--- config.mk ---
export PLATFORM = asap7
export DESIGN_NAME = cascade_event_receiver_flat
export DESIGN_NICKNAME = d
export VERILOG_FILES = /design/src/rtl/cascade_event_receiver_if.sv /design/src/rtl/cascade_event_receiver.sv /design/src/flat_wrapper.sv
export SDC_FILE = /design/constraint.sdc
export NUM_CORES = 1
export LEC_CHECK = 0
export BUFFER_PORTS_ARGS = -buffer_cell BUFx2_ASAP7_75t_R
export CAP_MARGIN = 25
export CORE_UTILIZATION = 60
export CORNER = WC
export DETAILED_ROUTE_END_ITERATION = 8
export PLACE_DENSITY = 0.92
export SLEW_MARGIN = 10
export SYNTH_ARGS = -nofsm -noshare
export SYNTH_HDL_FRONTEND = slang
export SYNTH_SLANG_ARGS = --single-unit
--- constraint.sdc ---
# times in ps, capacitances in fF
create_clock -name clk -period 650 [get_ports clk]
set_input_delay 65 -clock clk [delete_from_list [all_inputs] [get_ports clk]]
set_output_delay 65 -clock clk [all_outputs]
set_load 0.5 [all_outputs]
--- src/rtl/cascade_event_receiver_if.sv ---
// Bundle between the cascade arbiter root / event consumer and the receiver.
// The receiver connects through the slave modport; the arbiter and consumer side uses master.
interface cascade_event_receiver_if #(
  parameter int N_ENTRIES  = 32,
  parameter int FIFO_DEPTH = 8
) ();
  localparam int IDX_W = $clog2(N_ENTRIES);
  localparam int LVL_W = $clog2(FIFO_DEPTH) + 1;

  logic                 req_in;
  logic [N_ENTRIES-1:0] grant_in;
  logic                 ack_out;
  logic                 evt_valid;
  logic                 evt_ready;
  logic [IDX_W-1:0]     evt_index;
  logic                 evt_err;
  logic [LVL_W-1:0]     fifo_level;

  modport master (
    output req_in, grant_in, evt_ready,
    input  ack_out, evt_valid, evt_index, evt_err, fifo_level
  );

  modport slave (
    input  req_in, grant_in, evt_ready,
    output ack_out, evt_valid, evt_index, evt_err, fifo_level
  );
endinterface

--- src/rtl/cascade_event_receiver.sv ---
// Clocked 4-phase responder for the async cascade arbiter: it synchronises req, decodes the
// one-hot grant and queues winning indices in a FIFO; back-pressure works by withholding ack.
module cascade_event_receiver #(
  parameter int N_ENTRIES   = 32,
  parameter int FIFO_DEPTH  = 8,
  parameter int SYNC_STAGES = 2
) (
  input  logic                     clk,
  input  logic                     rst_n,
  cascade_event_receiver_if.slave  bus,
  output logic                     err_sticky,
  input  logic                     err_clr
);
  localparam int IDX_W = $clog2(N_ENTRIES);
  localparam int PTR_W = $clog2(FIFO_DEPTH);
  localparam int LVL_W = PTR_W + 1;

  typedef enum logic [1:0] {IDLE, ACK, RELEASE} state_t;

  state_t                 state_q, state_d;
  logic                   ack_q, ack_d;
  logic [SYNC_STAGES-1:0] sync_q, sync_d;
  logic [PTR_W-1:0]       wr_ptr_q, wr_ptr_d, rd_ptr_q, rd_ptr_d;
  logic [LVL_W-1:0]       level_q, level_d;
  logic                   err_q, err_d;
  logic [IDX_W:0]         mem_q [FIFO_DEPTH];
  logic [IDX_W:0]         mem_d [FIFO_DEPTH];

  logic                   req_s;
  logic [IDX_W-1:0]       dec_idx;
  logic                   dec_err;
  logic                   empty, full, pop, push;

  assign req_s = sync_q[SYNC_STAGES-1];
  assign empty = (level_q == '0);
  assign full  = (level_q == LVL_W'(FIFO_DEPTH));
  assign pop   = !empty && bus.evt_ready;

  // Lowest set bit wins so that a malformed grant still yields a deterministic index.
  always_comb begin
    dec_idx = '0;
    for (int i = N_ENTRIES - 1; i >= 0; i--) begin
      if (bus.grant_in[i]) dec_idx = IDX_W'(i);
    end
    dec_err = (bus.grant_in == '0) ||
              ((bus.grant_in & (bus.grant_in - N_ENTRIES'(1))) != '0);
  end

  always_comb begin
    state_d = state_q;
    push    = 1'b0;
    unique case (state_q)
      IDLE: begin
        if (req_s && (!full || pop)) begin
          push    = 1'b1;
          state_d = ACK;
        end
      end
      ACK: begin
        if (!req_s) state_d = RELEASE;
      end
      RELEASE: state_d = IDLE;
      default: state_d = IDLE;
    endcase
    ack_d = (state_d == ACK);
  end

  always_comb begin
    sync_d   = {sync_q[SYNC_STAGES-2:0], bus.req_in};
    wr_ptr_d = wr_ptr_q;
    rd_ptr_d = rd_ptr_q;
    level_d  = level_q;
    err_d    = err_q;
    mem_d    = mem_q;
    if (push) begin
      mem_d[wr_ptr_q] = {dec_err, dec_idx};
      wr_ptr_d        = wr_ptr_q + 1'b1;
    end
    if (pop) rd_ptr_d = rd_ptr_q + 1'b1;
    if (push && !pop)      level_d = level_q + 1'b1;
    else if (pop && !push) level_d = level_q - 1'b1;
    // A new error outranks a clear arriving in the same cycle.
    if (err_clr)           err_d = 1'b0;
    if (push && dec_err)   err_d = 1'b1;
  end

  always_ff @(posedge clk or negedge rst_n) begin
    if (!rst_n) begin
      state_q  <= IDLE;
      ack_q    <= 1'b0;
      sync_q   <= '0;
      wr_ptr_q <= '0;
      rd_ptr_q <= '0;
      level_q  <= '0;
      err_q    <= 1'b0;
      for (int i = 0; i < FIFO_DEPTH; i++) mem_q[i] <= '0;
    end else begin
      state_q  <= state_d;
      ack_q    <= ack_d;
      sync_q   <= sync_d;
      wr_ptr_q <= wr_ptr_d;
      rd_ptr_q <= rd_ptr_d;
      level_q  <= level_d;
      err_q    <= err_d;
      mem_q    <= mem_d;
    end
  end

  assign bus.ack_out    = ack_q;
  assign bus.evt_valid  = !empty;
  assign bus.evt_index  = empty ? '0 : mem_q[rd_ptr_q][IDX_W-1:0];
  assign bus.evt_err    = empty ? 1'b0 : mem_q[rd_ptr_q][IDX_W];
  assign bus.fifo_level = level_q;
  assign err_sticky     = err_q;
endmodule

--- src/flat_wrapper.sv ---
// flat-port wrapper written by rule: the top's interface ports become plain ports
module cascade_event_receiver_flat 
#(
  parameter int N_ENTRIES   = 32,
  parameter int FIFO_DEPTH  = 8,
  parameter int SYNC_STAGES = 2
)
  (clk, rst_n, err_sticky, err_clr, bus_req_in, bus_grant_in, bus_evt_ready, bus_ack_out, bus_evt_valid, bus_evt_index, bus_evt_err, bus_fifo_level);
  cascade_event_receiver_if #(.N_ENTRIES(N_ENTRIES), .FIFO_DEPTH(FIFO_DEPTH)) bus_i ();
  input  logic clk;
  input  logic rst_n;
  output logic err_sticky;
  input  logic err_clr;
  input wire logic [$bits(bus_i.req_in)-1:0] bus_req_in;
  input wire logic [$bits(bus_i.grant_in)-1:0] bus_grant_in;
  input wire logic [$bits(bus_i.evt_ready)-1:0] bus_evt_ready;
  output wire logic [$bits(bus_i.ack_out)-1:0] bus_ack_out;
  output wire logic [$bits(bus_i.evt_valid)-1:0] bus_evt_valid;
  output wire logic [$bits(bus_i.evt_index)-1:0] bus_evt_index;
  output wire logic [$bits(bus_i.evt_err)-1:0] bus_evt_err;
  output wire logic [$bits(bus_i.fifo_level)-1:0] bus_fifo_level;
  assign bus_i.req_in = bus_req_in;
  assign bus_i.grant_in = bus_grant_in;
  assign bus_i.evt_ready = bus_evt_ready;
  assign bus_ack_out = bus_i.ack_out;
  assign bus_evt_valid = bus_i.evt_valid;
  assign bus_evt_index = bus_i.evt_index;
  assign bus_evt_err = bus_i.evt_err;
  assign bus_fifo_level = bus_i.fifo_level;
  cascade_event_receiver #(.N_ENTRIES(N_ENTRIES), .FIFO_DEPTH(FIFO_DEPTH), .SYNC_STAGES(SYNC_STAGES)) u_core (.clk(clk), .rst_n(rst_n), .bus(bus_i), .err_sticky(err_sticky), .err_clr(err_clr));
endmodule
Yosys cells after proc, flatten, opt, wreduce, memory -nomap -nowiden
Index checks and enable logic that the tools add are counted.

storage, ports and cells
  flip-flop bits (word level) = 64
  input port bits = 37
  output and inout bits = 13
  word-level logic and storage cells = 96

operators by class
  $add $sub $neg = 5
  order comparisons = 3
  equal/unequal tests = 3
  multiplexer cells = 49
  bitwise gates (word level) = 3
  reduce and logical (&&, ||, !) cells = 18

operators with widths
  kind                   number
  $mux 5                 33
  $bwmux 48              1
  $and 32x32->32         1
  $logic_not 32->1       1
  $reduce_bool 32->1     1
  $sub 32x1->32 const B  1
  $bmux 6 s3             1
  $demux 6 s3            1
  $mux 6                 3
  $ge 4x4->1 const B     2
  $mux 4                 2
  $not 3->4              2
  $add 3x1->3 const B    2
  $logic_and 1x1->1      6
  $mux 1                 5
  $add 4x1->4 const B    1
  $eq 2x1->1 const B     2
  $eq 4x4->1 const B     1
  $logic_not 1->1        4
  $logic_not 4->1        1
  $lt 4x1->1 const B     1
  $mux 2                 2
  $pmux 2 s2             1
  $reduce_bool 2->1      2
  other kinds (3)        4

Depth between registers and ports, before layout
Gate-level depths: netlist of run 1.

  depth after elaboration = 33
  mapped depth = 11

Least setup slack after synthesis of run 1
No wires, ideal clock.

  path type = input-to-reg
  start point = input bus_grant_in[4]
  end point = register u_core.err_q, in the netlist u_core.err_sticky
  library setup time = 12.1 ps
  arrival time = 566.5 ps
  required time = 637.9 ps
  setup slack = 71.4 ps
  cell stages on the path = 9
  path through = OR5x2 -> OR3x1 -> BUFx6f -> OR3x1 -> OR5x1 -> AO32x1 -> OR5x1 -> BUFx6f -> AO22x2

on the way
  longest elaborated chain between the ends = 6

RTL lines
  what                                         RTL line                       text
  start: declaration                           flat_wrapper.sv:15             input wire logic [$bits(bus_i.grant_in)-1:0] bus_grant_in;
  $sub 32x1->32                                cascade_event_receiver.sv:46   ((bus.grant_in & (bus.grant_in - N_ENTRIES'(1))) != '0);
  $and 32x32->32                               cascade_event_receiver.sv:46
  $reduce_bool 32->1                           cascade_event_receiver.sv:46
  $logic_or 1x1->1 (*)                         cascade_event_receiver.sv:45   dec_err = (bus.grant_in == '0) ||
  $logic_and 1x1->1 (*)                        cascade_event_receiver.sv:84   if (push && dec_err) err_d = 1'b1;
  $mux 1 or $reduce_bool 2->1 (tied branches)  --
  end signal: assignment                       cascade_event_receiver.sv:104  err_q <= err_d;
  end: declaration                             cascade_event_receiver.sv:25   logic err_q, err_d;

Every way passes the cells marked *; elsewhere a longest branch is shown, timed or not.
A chain may end at the register's enable or synchronous reset.

Final worst setup path of run 1
  start point = register u_core.rd_ptr_q[0]
  end point = output bus_evt_index[3]

on the way
  longest elaborated chain between the ends = 5

RTL lines
  what                                        RTL line                       text
  start: declaration                          cascade_event_receiver.sv:23   logic [PTR_W-1:0] wr_ptr_q, wr_ptr_d, rd_ptr_q, rd_ptr_d;
  start signal: assignment                    cascade_event_receiver.sv:102  rd_ptr_q <= rd_ptr_d;
  $not 3->4 (not written as such)             cascade_event_receiver.sv:111  assign bus.evt_index = empty ? '0 : mem_q[rd_ptr_q][IDX_W-1:0];
  $bmux 6 s3                                  cascade_event_receiver.sv:111
  $mux 6 (not written as such) (2 in series)  cascade_event_receiver.sv:111
  $mux 5                                      cascade_event_receiver.sv:111
  end: declaration                            flat_wrapper.sv:19             output wire logic [$bits(bus_i.evt_index)-1:0] bus_evt_index;

No other way between the ends. The select of a mux whose other input is x is not followed.

==> reports/summary.md, run 1 <==
Between clock sinks in the finished design, the worst skew comes to 10.0 ps. In this run, synthesis produced a sequential element count of 63. After detailed routing, the average wire length per cell comes to 1.87 um.

The routed layout has 4713 vias. For this run, the leading register cell type out of synthesis is DFFASRHQNx1. The internal power of the cells totals 0.276 mW. Once the floorplan was initialized, standard cells occupied 62.5% of the core. The setup path with the least slack is of type flip-flop to output pin. Number of cell instances on the worst register-to-register path: 10. Maximum fanout along the worst path: 41.

The run gives 0 ps as the final-layout setup total negative slack. For this run, the number of standard cells in the final layout without fillers is 659. In the post-synthesis netlist, the biggest area contributors are DFFASRHQNx1, NAND2x1, OA21x2.

The share of the Yosys chip area taken by registers is 39.3%. The post-route worst setup slack was 44.4 ps. Counting along the longest clock path gives a buffer depth of 2.

For this block, the routed nets add up to 1230 um of wire. Clock-pin slew was measured on the worst setup and hold paths at 51 ps. The die extent in x is 12.1 um, and the number of sinks driven by the clock tree is 63.

The share of total power in combinational logic was 49.2%; the cell area power density was 6210 nW/um^2. The flow ran to the end, and the final reports show no timing, DRC or antenna violations. Prior to clock tree synthesis, the placed netlist has a worst setup slack of 26.7 ps. After filler insertion, the fill cell instance count of the layout stands at 466. The worst hold path belongs to the class primary input to async pin.

The logs give 391 um for the post-route M2 wirelength and 36.7% for the share of total power in sequential cells. Counting the buffers created by CTS gives 9. The switching power of the nets was 0.158 mW; the async set-reset flop share out of synthesis was 100%. A synthesized cell averages 0.130 sq um. The peak supply drop was 3.26 mV. The detail route stage leaves a number of antenna-violating nets equal to 0.

The worst slew slack as a fraction of its limit is 43.2%, and the number of global-route vias before repair is 4357. The number of placed instances, taps included is 639. TritonCTS built the clock tree. Ratio of cells with drive above 1 in the final layout: 33.2%.

The first detailed-routing pass ran for 4 iterations. The number of gates resized after CTS was 0. For this design the static power due to leakage is 637 nW.

Cell type with the largest total area after synthesis: DFFASRHQNx1. The logs give 1.65 GHz for the fmax and 60.7 sq um for the combined area of all synthesized cells. The clock reaches the later pin of the worst-skew pair after 98 ps.

The die covers 145 sq um. Data on the critical path arrives at its endpoint at 541 ps. The tools report the clock root buffer master as BUFx2. Setup repair after global routing left no endpoint under its margin. Setup violations remaining at the end of the flow were counted as 0. From synthesis to final layout, the design area changed by 15.1%. The final clock period utilization by the worst path was 93.2%. Entering global routing, the biggest net connects 42 pins. STA classifies the critical path endpoint as an output pin.

The post-detailed-route via-to-cell ratio was 7.15; the portion of total power attributed to the clock network was 14.1%. The tools report the level count of the clock H-tree as 3. The hold violation total from the final report came out at 0. For this run, design rule violations remaining after detail routing come to 0. Wire length of the first global-routing pass: 2010 um. Top-level I/O count: 50.

Port buffering added 49 buffers. For this block, the initial DRC count from the detailed router was 134. Summed over all nets, the half-perimeter wirelength after detailed placement is 929 um. For the final number of max-transition violations, the log shows 0.

The gate count after technology mapping is 468, and the total number of nets in the final design is 621. After floorplanning, the core was sized to cover 97.1 sq um. The number of warnings printed during yosys synthesis was 1. From bottom edge to top edge, the die measures 12.1 um.

Detailed routing placed a total of 622 um of wire on M3. The logs give 585 ps for the data required time of the critical path and 0.560 for the global placer's final weighted congestion. The floorplan row count was 36; the amount of wire on M4 after detailed routing was 169 um.

Across the run, the number of max-cap violations was 0. STA classifies the critical path startpoint as a flip-flop. The fraction of post-synthesis cell area in the top cell type by area works out to 39.3%. The overall track demand over capacity in global routing was 10.5%. The design draws 0.434 mW. For the overall overflow remaining after global route, the log shows 0. At the pin with the least slew margin, the transition time is 182 ps. After routing the design area is 69.9 sq um. The number of antenna diodes in the final layout is 0.

The placed instances occupy a cell area of 68.0 sq um. The number of distinct standard cells referenced by the synthesized netlist is 31, and the post-layout minimum cycle time is 606 ps. Net switching is 36.3% of the power.
==> Yosys cell counts, drive strengths merged (2+ instances only) <==
cell type  instances
DFFASRHQN         63
INV               60
NAND2             51
OA21              40
AO21              39
OR3               35
NOR2              34
OA211             26
BUF               21
OR2               17
AND2              12
AND3              12
OR4               12
AO22              11
XNOR2              8
OA22               6
AOI21              5
OR5                5
AOI211             2
FA                 2
OA31               2
==> critical path, cell delays in order (launching register included) <==
cell and delay [ps]:
DFFASRHQNx1 91, BUFx3 98, INVx1 59, OA211x2 74
AO21x1 35, OA211x2 49, BUFx2 31
==> worst paths after layout <==
kind | start | to | slack, ps
worst min-delay path | rst_n | u_core.state_q[0] | 9
max in group asynchronous | rst_n | u_core.mem_q[38] | 455
worst min register to register | u_core.sync_q[0] | u_core.sync_q[1] | 68
worst max register to register | u_core.bus.fifo_level[2] | u_core.bus.fifo_level[3] | 79
worst max-delay path | u_core.rd_ptr_q[0] | bus_evt_index[3] | 44
min in group clk | bus_req_in | u_core.sync_q[0] | 11
==> per-stage QoR <==
step / hold WS, ps / util (%)
2_1_floorplan: 36.8 / -
3_3_place_gp: 67.8 / 70.0
3_5_place_dp: 69.9 / 70.0
4_1_cts: 8.40 / 72.0
5_1_grt: 1.60 / 72.0
6_report: 8.71 / 72.0
==> power by group through the flow <==
stage,clock network (mW),logic (mW),registers (mW)
finish,0.0610,0.214,0.159
global route,0.0637,0.224,0.162
CTS,0.0610,0.213,0.159
detailed placement,0,0.212,0.162
global placement,0,0.208,0.161
floorplan,0,0.182,0.155
==> metal layers <==
layer / up-vias / part of all wire [%] / track usage, %
M1: 1760 / - / -
M2: 2483 / 32 / 23.8
M3: 402 / 50 / 21.4
M4: 68 / 14 / 2.66
M5: 0 / 4.0 / 3.34
M6: 0 / 0 / 0
M7: - / 0 / 0
==> repair_timing <==
action	in CTS	in global routing
hold buffers	4	0
setup buffers	0	0
endpoints found under the hold margin	41	0
==> cell usage in the layout (no fill, tap or decap), drive strengths merged <==
cell,instances
BUF,75
DFFASRHQN,63
TIEHI,63
INV,63
NAND2,51
OA21,40
AO21,39
OR3,35
NOR2,34
OA211,26
OR2,17
AND3,12
AND2,12
OR4,12
AO22,11
XNOR2,8
OA22,6
AOI21,5
OR5,5
AOI211,2
OA31,2
FA,2
AND4,1
AO222,1
MAJ,1
AO32,1
==> layout make-up <==
type	instances	area, sq um	share of cell area (%)
Clock buffer	13	1.31	1.88
Clock inverter	3	0.277	0.396
Inverter	60	2.62	3.76
Multi-Input combinational cell	323	32.4	46.3
Sequential cell	63	23.9	34.2
Tap cell	72	2.10	3.00
Tie cell	63	2.76	3.94
Timing Repair Buffer	62	4.55	6.51
==> cell families after synthesis <==
family | count (synthesis) | share of synthesized area [%]
AOI/OAI and AO/OA | 133 | 23.9
DFF | 63 | 39.3
xor gates and xnor gates | 8 | 2.11
buffers and inverters | 81 | 7.25
other | 1 | 0.0720
adders and majority gates | 3 | 0.889
and+or+nand+nor | 179 | 26.4
==> registers in the layout, indices dropped and copies added, names as in the netlist <==
| signal | flops |
|---|---|
| u_core.state_q | 2 |
| u_core.mem_q | 48 |
| u_core.rd_ptr_q | 3 |
| u_core.sync_q | 2 |
| u_core.err_sticky | 1 |
| u_core.wr_ptr_q | 3 |
| u_core.bus.fifo_level | 4 |
No activity file was read; power rests on OpenSTA's default activity.
==> run 2, diff against run 1 <==
--- a/config.mk
+++ b/config.mk
@@ -10,6 +10,7 @@
 export CORE_UTILIZATION = 60
 export CORNER = WC
 export DETAILED_ROUTE_END_ITERATION = 8
+export MAX_ROUTING_LAYER = M5
 export PLACE_DENSITY = 0.92
 export SLEW_MARGIN = 10
 export SYNTH_ARGS = -nofsm -noshare
==> constraint.sdc (replaced) <==
# times in ps, capacitances in fF
create_clock -name clk -period 730 [get_ports clk]
set_input_delay 73 -clock clk [delete_from_list [all_inputs] [get_ports clk]]
set_output_delay 73 -clock clk [all_outputs]
set_load 0.5 [all_outputs]
==> run 2 against run 1 <==
  * Non-clock buffer count shrank 7
  * Count of clock-buffer cells in the layout increased by 2
  * Sequential cell count unchanged
  * Clock skew up 0.084 ps
  * Sequential power fell by 8%
  * Critical path depth unchanged
  * Routed wire length grew 2.0%
  * Via count up 0.21%
  * Die area unchanged
  * Worst setup slack improved by 30 ps
  * Largest cell class unchanged
==> reports/summary.md, run 2 (same netlist as run 1, synthesis figures left out) <==
The die is 12.1 um tall. The count of cells in the finished layout, fillers not included, comes to 652. The first global-routing pass estimated 2060 um of wire.

Setup repair after global routing left no endpoint under its margin. For the post-route worst setup slack, the log shows 74.0 ps. The worst setup path is captured at an output pin. OpenSTA, run right after detailed placement, puts the worst setup slack at 63.9 ps. The run gives 4 as the number of detailed-routing iterations run before antenna repair. The number of buffers added on ports came out at 49.

Final hold analysis gives a worst-case slack of 5.51 ps. The run gives 63 as the number of sinks driven by the clock tree. Post-CTS timing repair inserted 0 buffers for setup. The worst register-to-register path ends at u_core.bus.fifo_level[3]. Of all nets on the critical path, the largest fanout is 24. For this run the aggregate overflow at the end of global routing stands at 0.

The tools report the final number of max-transition violations as 0. The tools report the number of DRC markers after the initial detailed-route iteration as 158. Critical path launch point type: a flip-flop. Counting along the longest clock path gives a buffer depth of 2.

STA puts the critical path data arrival time at 583 ps. The path class of the tightest hold or removal check is primary input to async pin. After floorplanning, the core was divided into 36 placement rows. The run finished with clean final reports. At the worst endpoint, the required time is 657 ps. The die extent in x is 12.1 um, and the number of nets with antenna violations after routing is 0. The logs give 0.392 mW for the total power consumption of the routed design and 614 for the total number of nets in the final design. After detailed routing, the average wire length per cell comes to 1.93 um.

The routed design could run at a clock period as short as 656 ps. Clock-pin slew was measured on the worst setup and hold paths at 50 ps. In this run the tightest slew margin relative to its limit is 27.1%. In the final timing run, aggregate negative setup slack is 0 ps. For the number of inserted diodes, the log shows 0. For the number of endpoints failing setup at the final stage, the log shows 0.

The run gives 0 as the hold violation total from the final report. The run gives 50 as the top-level I/O count. The ratio of cells with drive above 1 in the final layout is 32.4%.

For this run, design rule violations remaining after detail routing come to 0. At the pin with the least slew margin, the transition time is 233 ps. The standby leakage power is 633 nW, and the starting utilization of the core area is 62.5%.

The finished cells cover 69.5 sq um. The minimum setup slack among reg-to-reg paths was 103 ps. The run gives 4390 as the number of global-route vias before repair. Startpoint of the worst register-to-register path: u_core.bus.fifo_level[2]. Leaving out fill and tap cells, the most frequent cells in the layout are BUFx2, DFFASRHQNx1, TIEHIx1, INVx1, NAND2x1. The register with the most flip-flops in the layout has 48 of them. The detailed router placed 4723 vias in this run. Routed wire length: 1260 um. Summing all placed instances gives a cell area of 67.6 sq um.

Fmax: 1.52 GHz. The clock arrives with 10.1 ps of skew. The number of cell instances on the worst register-to-register path is 11.

In this run, CTS created clock tree buffers numbering 9. Layout overhead on the synthesized area: 14.6%. After detailed placement, the design holds a cell count of 633. The congestion estimate from routability-driven global placement came to 0.637. Using the TritonRoute via totals, the vias-per-cell ratio works out to 7.24. Kind of critical path: flip-flop to output pin. Measured on the finished design, the core utilization comes to 71.6%. The floorplan step defined a die boundary enclosing 145 sq um. TritonCTS built the clock tree.

For the level count of the clock H-tree, the log shows 3. The logs give 472 for the number of filler cells placed in the layout and 96 ps for the insertion delay of the later-clocked pin in the worst-skew pair. The register with the most flip-flops in the final layout is u_core.mem_q.

The final clock period utilization by the worst path is 89.9%. Detailed placement ended at an HPWL of 944 um. Max-cap violations in this run came to 0. The clock root buffer master is BUFx2.

Global routing consumed, over all layers together, 14.0% of the routing resources. The core region is 97.1 sq um. VDD sags by at most 2.76 mV. Entering global routing, the biggest net connects 34 pins. In this run the power density over the cells is 5630 nW/um^2.
run 2: cell count changes in the layout (fill, tap and decap cells not counted), sizes merged:
cell	previous run	this run
BUF	75	70
INV	63	61
run 2: routing by layer:
layer | vias up | GRT usage [%] | wire, um | share of wire [%]
M6 | 0 | - | 0 | 0
M1 | 1746 | - | - | -
M5 | 0 | 2.75 | 47 | 3.7
M4 | 68 | 3.15 | 191 | 15
M7 | - | - | 0 | 0
M2 | 2485 | 24.1 | 388 | 31
M3 | 424 | 22.4 | 631 | 50
run 2: worst max path at each step:
| stage | start | endpoint | slack [ps] | cells after the start |
|---|---|---|---|---|
| 4_1_cts | u_core.rd_ptr_q[0] | bus_evt_index[1] | 78 | 6 |
| 6_report | u_core.rd_ptr_q[0] | bus_evt_index[1] | 74 | 6 |
| 3_5_place_dp | bus_grant_in[4] | u_core.err_sticky | 64 | 8 |
| 5_1_grt | u_core.rd_ptr_q[0] | bus_evt_index[1] | 54 | 6 |
| 3_3_place_gp | bus_grant_in[4] | u_core.err_sticky | 72 | 8 |
| 2_1_floorplan | bus_grant_in[4] | u_core.err_sticky | 143 | 9 |
run 2: critical path, stage by stage (launching register included):
cell and delay, ps:
DFFASRHQNx1 193, BUFx5 105, NAND2x1 20, OA211x2 59
OR3x1 45, AND3x1 29, BUFx2 31
run 2: layout make-up:
cell class	count	area [sq um]	share of cell area, %
clock buffer	15	1.66	2.39
clock inverter	1	0.0729	0.105
inverter	60	2.62	3.77
multi-input combinational	323	32.4	46.6
sequential	63	23.9	34.3
tap	72	2.10	3.02
tie	63	2.76	3.96
timing repair buffer	55	4.07	5.85
run 2: what timing repair did:
action / in CTS / in global routing
hold buffers: 3 / 0
endpoints found under the setup margin: 0 / 0
gates resized for setup: 0 / 0
endpoints found under the hold margin: 31 / 0
run 2: report_power, final:
group / switching, mW / leakage [nW] / internal [mW] / total [mW]
Sequential: 0.0303 / 151 / 0.116 / 0.146
Clock: 0.0275 / 28.9 / 0.0308 / 0.0583
Combinational: 0.0818 / 453 / 0.105 / 0.187
==> run 3, diff against run 2 <==
--- a/config.mk
+++ b/config.mk
@@ -11,7 +11,7 @@
 export CORNER = WC
 export DETAILED_ROUTE_END_ITERATION = 8
 export MAX_ROUTING_LAYER = M5
-export PLACE_DENSITY = 0.92
+export PLACE_DENSITY = 0.83
 export SLEW_MARGIN = 10
 export SYNTH_ARGS = -nofsm -noshare
 export SYNTH_HDL_FRONTEND = slang
==> run 3 against run 2 <==
  * First-iteration DRC count did not move
  * Power decreased by 1.8%
  * Die area unchanged
  * Combinational power about the same
  * Hold slack improved by 1.2 ps
  * Core utilization rose by 0.17 points
  * Cell count up 0.46%
  * Largest power group unchanged
  * Highest routed layer unchanged
==> reports/summary.md, run 3 (same netlist as run 1, synthesis figures left out) <==
The fmax is 1.52 GHz. Among all stages on the critical path, the largest delay is contributed by DFFASRHQNx1. VDD sags by at most 2.92 mV.

The tools report the insertion delay of the later-clocked pin in the worst-skew pair as 99 ps. The run finished with clean final reports. The largest delay contributor family on the critical path is flip-flops.

The wire length of the first global-routing pass was 2070 um. Once the floorplan was initialized, standard cells occupied 62.5% of the core. The tools report the floorplan row count as 36. The worst clock skew was 10.5 ps; the maximum fanout along the worst path was 20. Cell internal power was estimated by the tool at 0.240 mW. The minimum setup slack among reg-to-reg paths came out at 113 ps.

The largest register by flop count is u_core.mem_q. The run gives 158 as the number of DRC markers after the initial detailed-route iteration. Counting cells, the worst reg-to-reg path comes to 11.

Measured against its own limit, the worst slew margin works out to 23.8%. The global placer's final weighted congestion came out at 0.593. The tools report the detailed-route via count as 4707. The tools report the clock root buffer master as BUFx2. Combinational cells account for 48.3% of the total power. Hold violation total from the final report: 0. The first TritonRoute pass finished after 4 iterations. For the worst-case hold slack, the log shows 6.73 ps. The worst setup path is captured at an output pin. Detailed placement finished with a half-perimeter wire length of 967 um. In this run the critical register-to-register path is launched from u_core.bus.fifo_level[2]. The tightest min-delay check is of the primary input to async pin type. The tools report the top-level I/O count as 50.

The run gives 0 as the number of nets with antenna violations after routing. The post-CTS repair timing setup buffer count came out at 0. The ratio of cells with drive above 1 in the final layout works out to 32.8%. For the pin with the worst max-slew slack, the measured transition is 244 ps.

Using the TritonRoute via totals, the vias-per-cell ratio works out to 7.19. The count of unresolved DRC violations after routing is 0, and the share of total power in sequential cells is 38.1%. Clock tree synthesis found a total of 63 sinks. The standby leakage power is 630 nW, and the cell area power density is 5520 nW/um^2.

The critical path contains buffers and inverters numbering 2 combined. Critical path launch point type: a flip-flop. The switching power of the nets came out at 0.144 mW. Dividing the detail-routed wire length by the instance count gives 1.93 um. The max capacitance violation total was 0.

The most common library cell in the layout ignoring fill and taps is BUFx2. From bottom edge to top edge, the die measures 12.1 um. The clock passes through at most 2 buffers. After the last flow step, the layout net total stands at 617. The area growth from synthesis to layout is 14.8%. The die extent in x works out to 12.1 um. The number of antenna diodes in the final layout is 0. Setup violations remaining at the end of the flow were counted as 0. In the layout the commonest cells are BUFx2, DFFASRHQNx1, TIEHIx1, INVx1, NAND2x1.

The H-tree was split into 3 levels. The clock network burns 13.7% of the power. The register with the most flip-flops in the layout has 48 of them. The tools report the area of the die as 145 sq um. The signal on the critical path passes through BUFx3 -> NAND2x1 -> OA211x2 -> OR3x1 -> AND3x1 -> BUFx2. The tools report the largest net degree at the start of global routing as 35.

For this run the aggregate overflow at the end of global routing stands at 0. Setup repair after global routing left no endpoint under its margin. The number of global-route vias before repair was 4352. The kind of critical path was flip-flop to output pin. TritonCTS built the clock tree. In the global route stage, overall resource usage came out at 14.0%. For this run, the slowest stage of the critical path takes 200 ps.

In this run the critical register-to-register path is captured at u_core.bus.fifo_level[3]. The final clock period utilization by the worst path works out to 90.3%. Of the total power, the share spent switching nets is 37.5%. For this block, the routed nets add up to 1270 um of wire. For the data required time of the critical path, the log shows 657 ps. The area of the placeable core is 97.1 sq um.

The smallest clock period supported by the final layout is computed as 659 ps. The data arrival time of the critical path was 586 ps. The final number of max-transition violations is 0, and the depth of the critical timing path with buffers and inverters included is 6. Buffers inserted during clock tree synthesis total 9. After clock tree synthesis, the clock-pin slew on the worst setup and hold paths is 60 ps. Input and output buffers added on the ports amount to 49.

The final-layout setup total negative slack came out at 0 ps.
[run 3: cell count changes in the layout (fill, tap and decap cells not counted)]
cell / delta
INVx6: +2
CKINVDCx6p67: +1
BUFx3: +1
INVx5: +1
INVx4: +1
BUFx2: +2
BUFx10: -1
BUFx8: -3
BUFx5: -1
[run 3: power by group through the flow]
stage                     combinational, mW  sequential [mW]  clock, mW
after floorplan                       0.162            0.138          0
after global placement                0.182            0.148          0
after detailed placement              0.185            0.148          0
after CTS                             0.185            0.146     0.0528
after global routing                  0.195            0.149     0.0555
final                                 0.186            0.146     0.0525
[run 3: cell type report]
cell class                      count  area, sq um
Multi-Input combinational cell    323         32.4
Fill cell                         535         27.4
Sequential cell                    63         23.9
Timing Repair Buffer               58         4.26
Tie cell                           63         2.76
Inverter                           60         2.62
Tap cell                           72         2.10
Clock buffer                       10        0.860
Clock inverter                      6        0.846
[run 3: worst max-delay path by stage]
stage	startpoint	endpoint	slack [ps]
final	u_core.rd_ptr_q[0]	bus_evt_index[1]	71
after global routing	u_core.rd_ptr_q[0]	bus_evt_err	40
after CTS	u_core.rd_ptr_q[0]	bus_evt_index[1]	68
after detailed placement	bus_grant_in[4]	u_core.err_sticky	88
after global placement	bus_grant_in[4]	u_core.err_sticky	96
after floorplan	bus_grant_in[4]	u_core.err_sticky	143
[run 3: metal layers]
layer / up-vias / part of all wire, % / global-route usage, % / wire length (um)
M1: 1752 / - / - / -
M2: 2532 / 35 / 25.0 / 444
M5: 0 / 3.6 / 2.92 / 45
M3: 372 / 49 / 21.9 / 623
M7: - / 0 / - / 0
M6: 0 / 0 / - / 0
M4: 51 / 12 / 2.50 / 151
[run 3: timing repair]
action                                  CTS  global route
endpoints found under the setup margin    0             0
hold endpoints to repair                 34             1
gates resized for setup                   0             0
hold buffers                              3             1
[run 3: per-stage QoR]
step	setup slack, ps	instance area [sq um]	util (%)	total power, mW	instances
3_3_place_gp	95.9	67.7	69.7	0.330	635
6_report	70.5	69.7	71.8	0.385	655
4_1_cts	68.1	69.6	71.7	0.384	654
3_5_place_dp	87.9	67.7	69.7	0.333	635
5_1_grt	40.2	69.7	71.8	0.399	655
2_1_floorplan	143	63.4	-	0.300	530
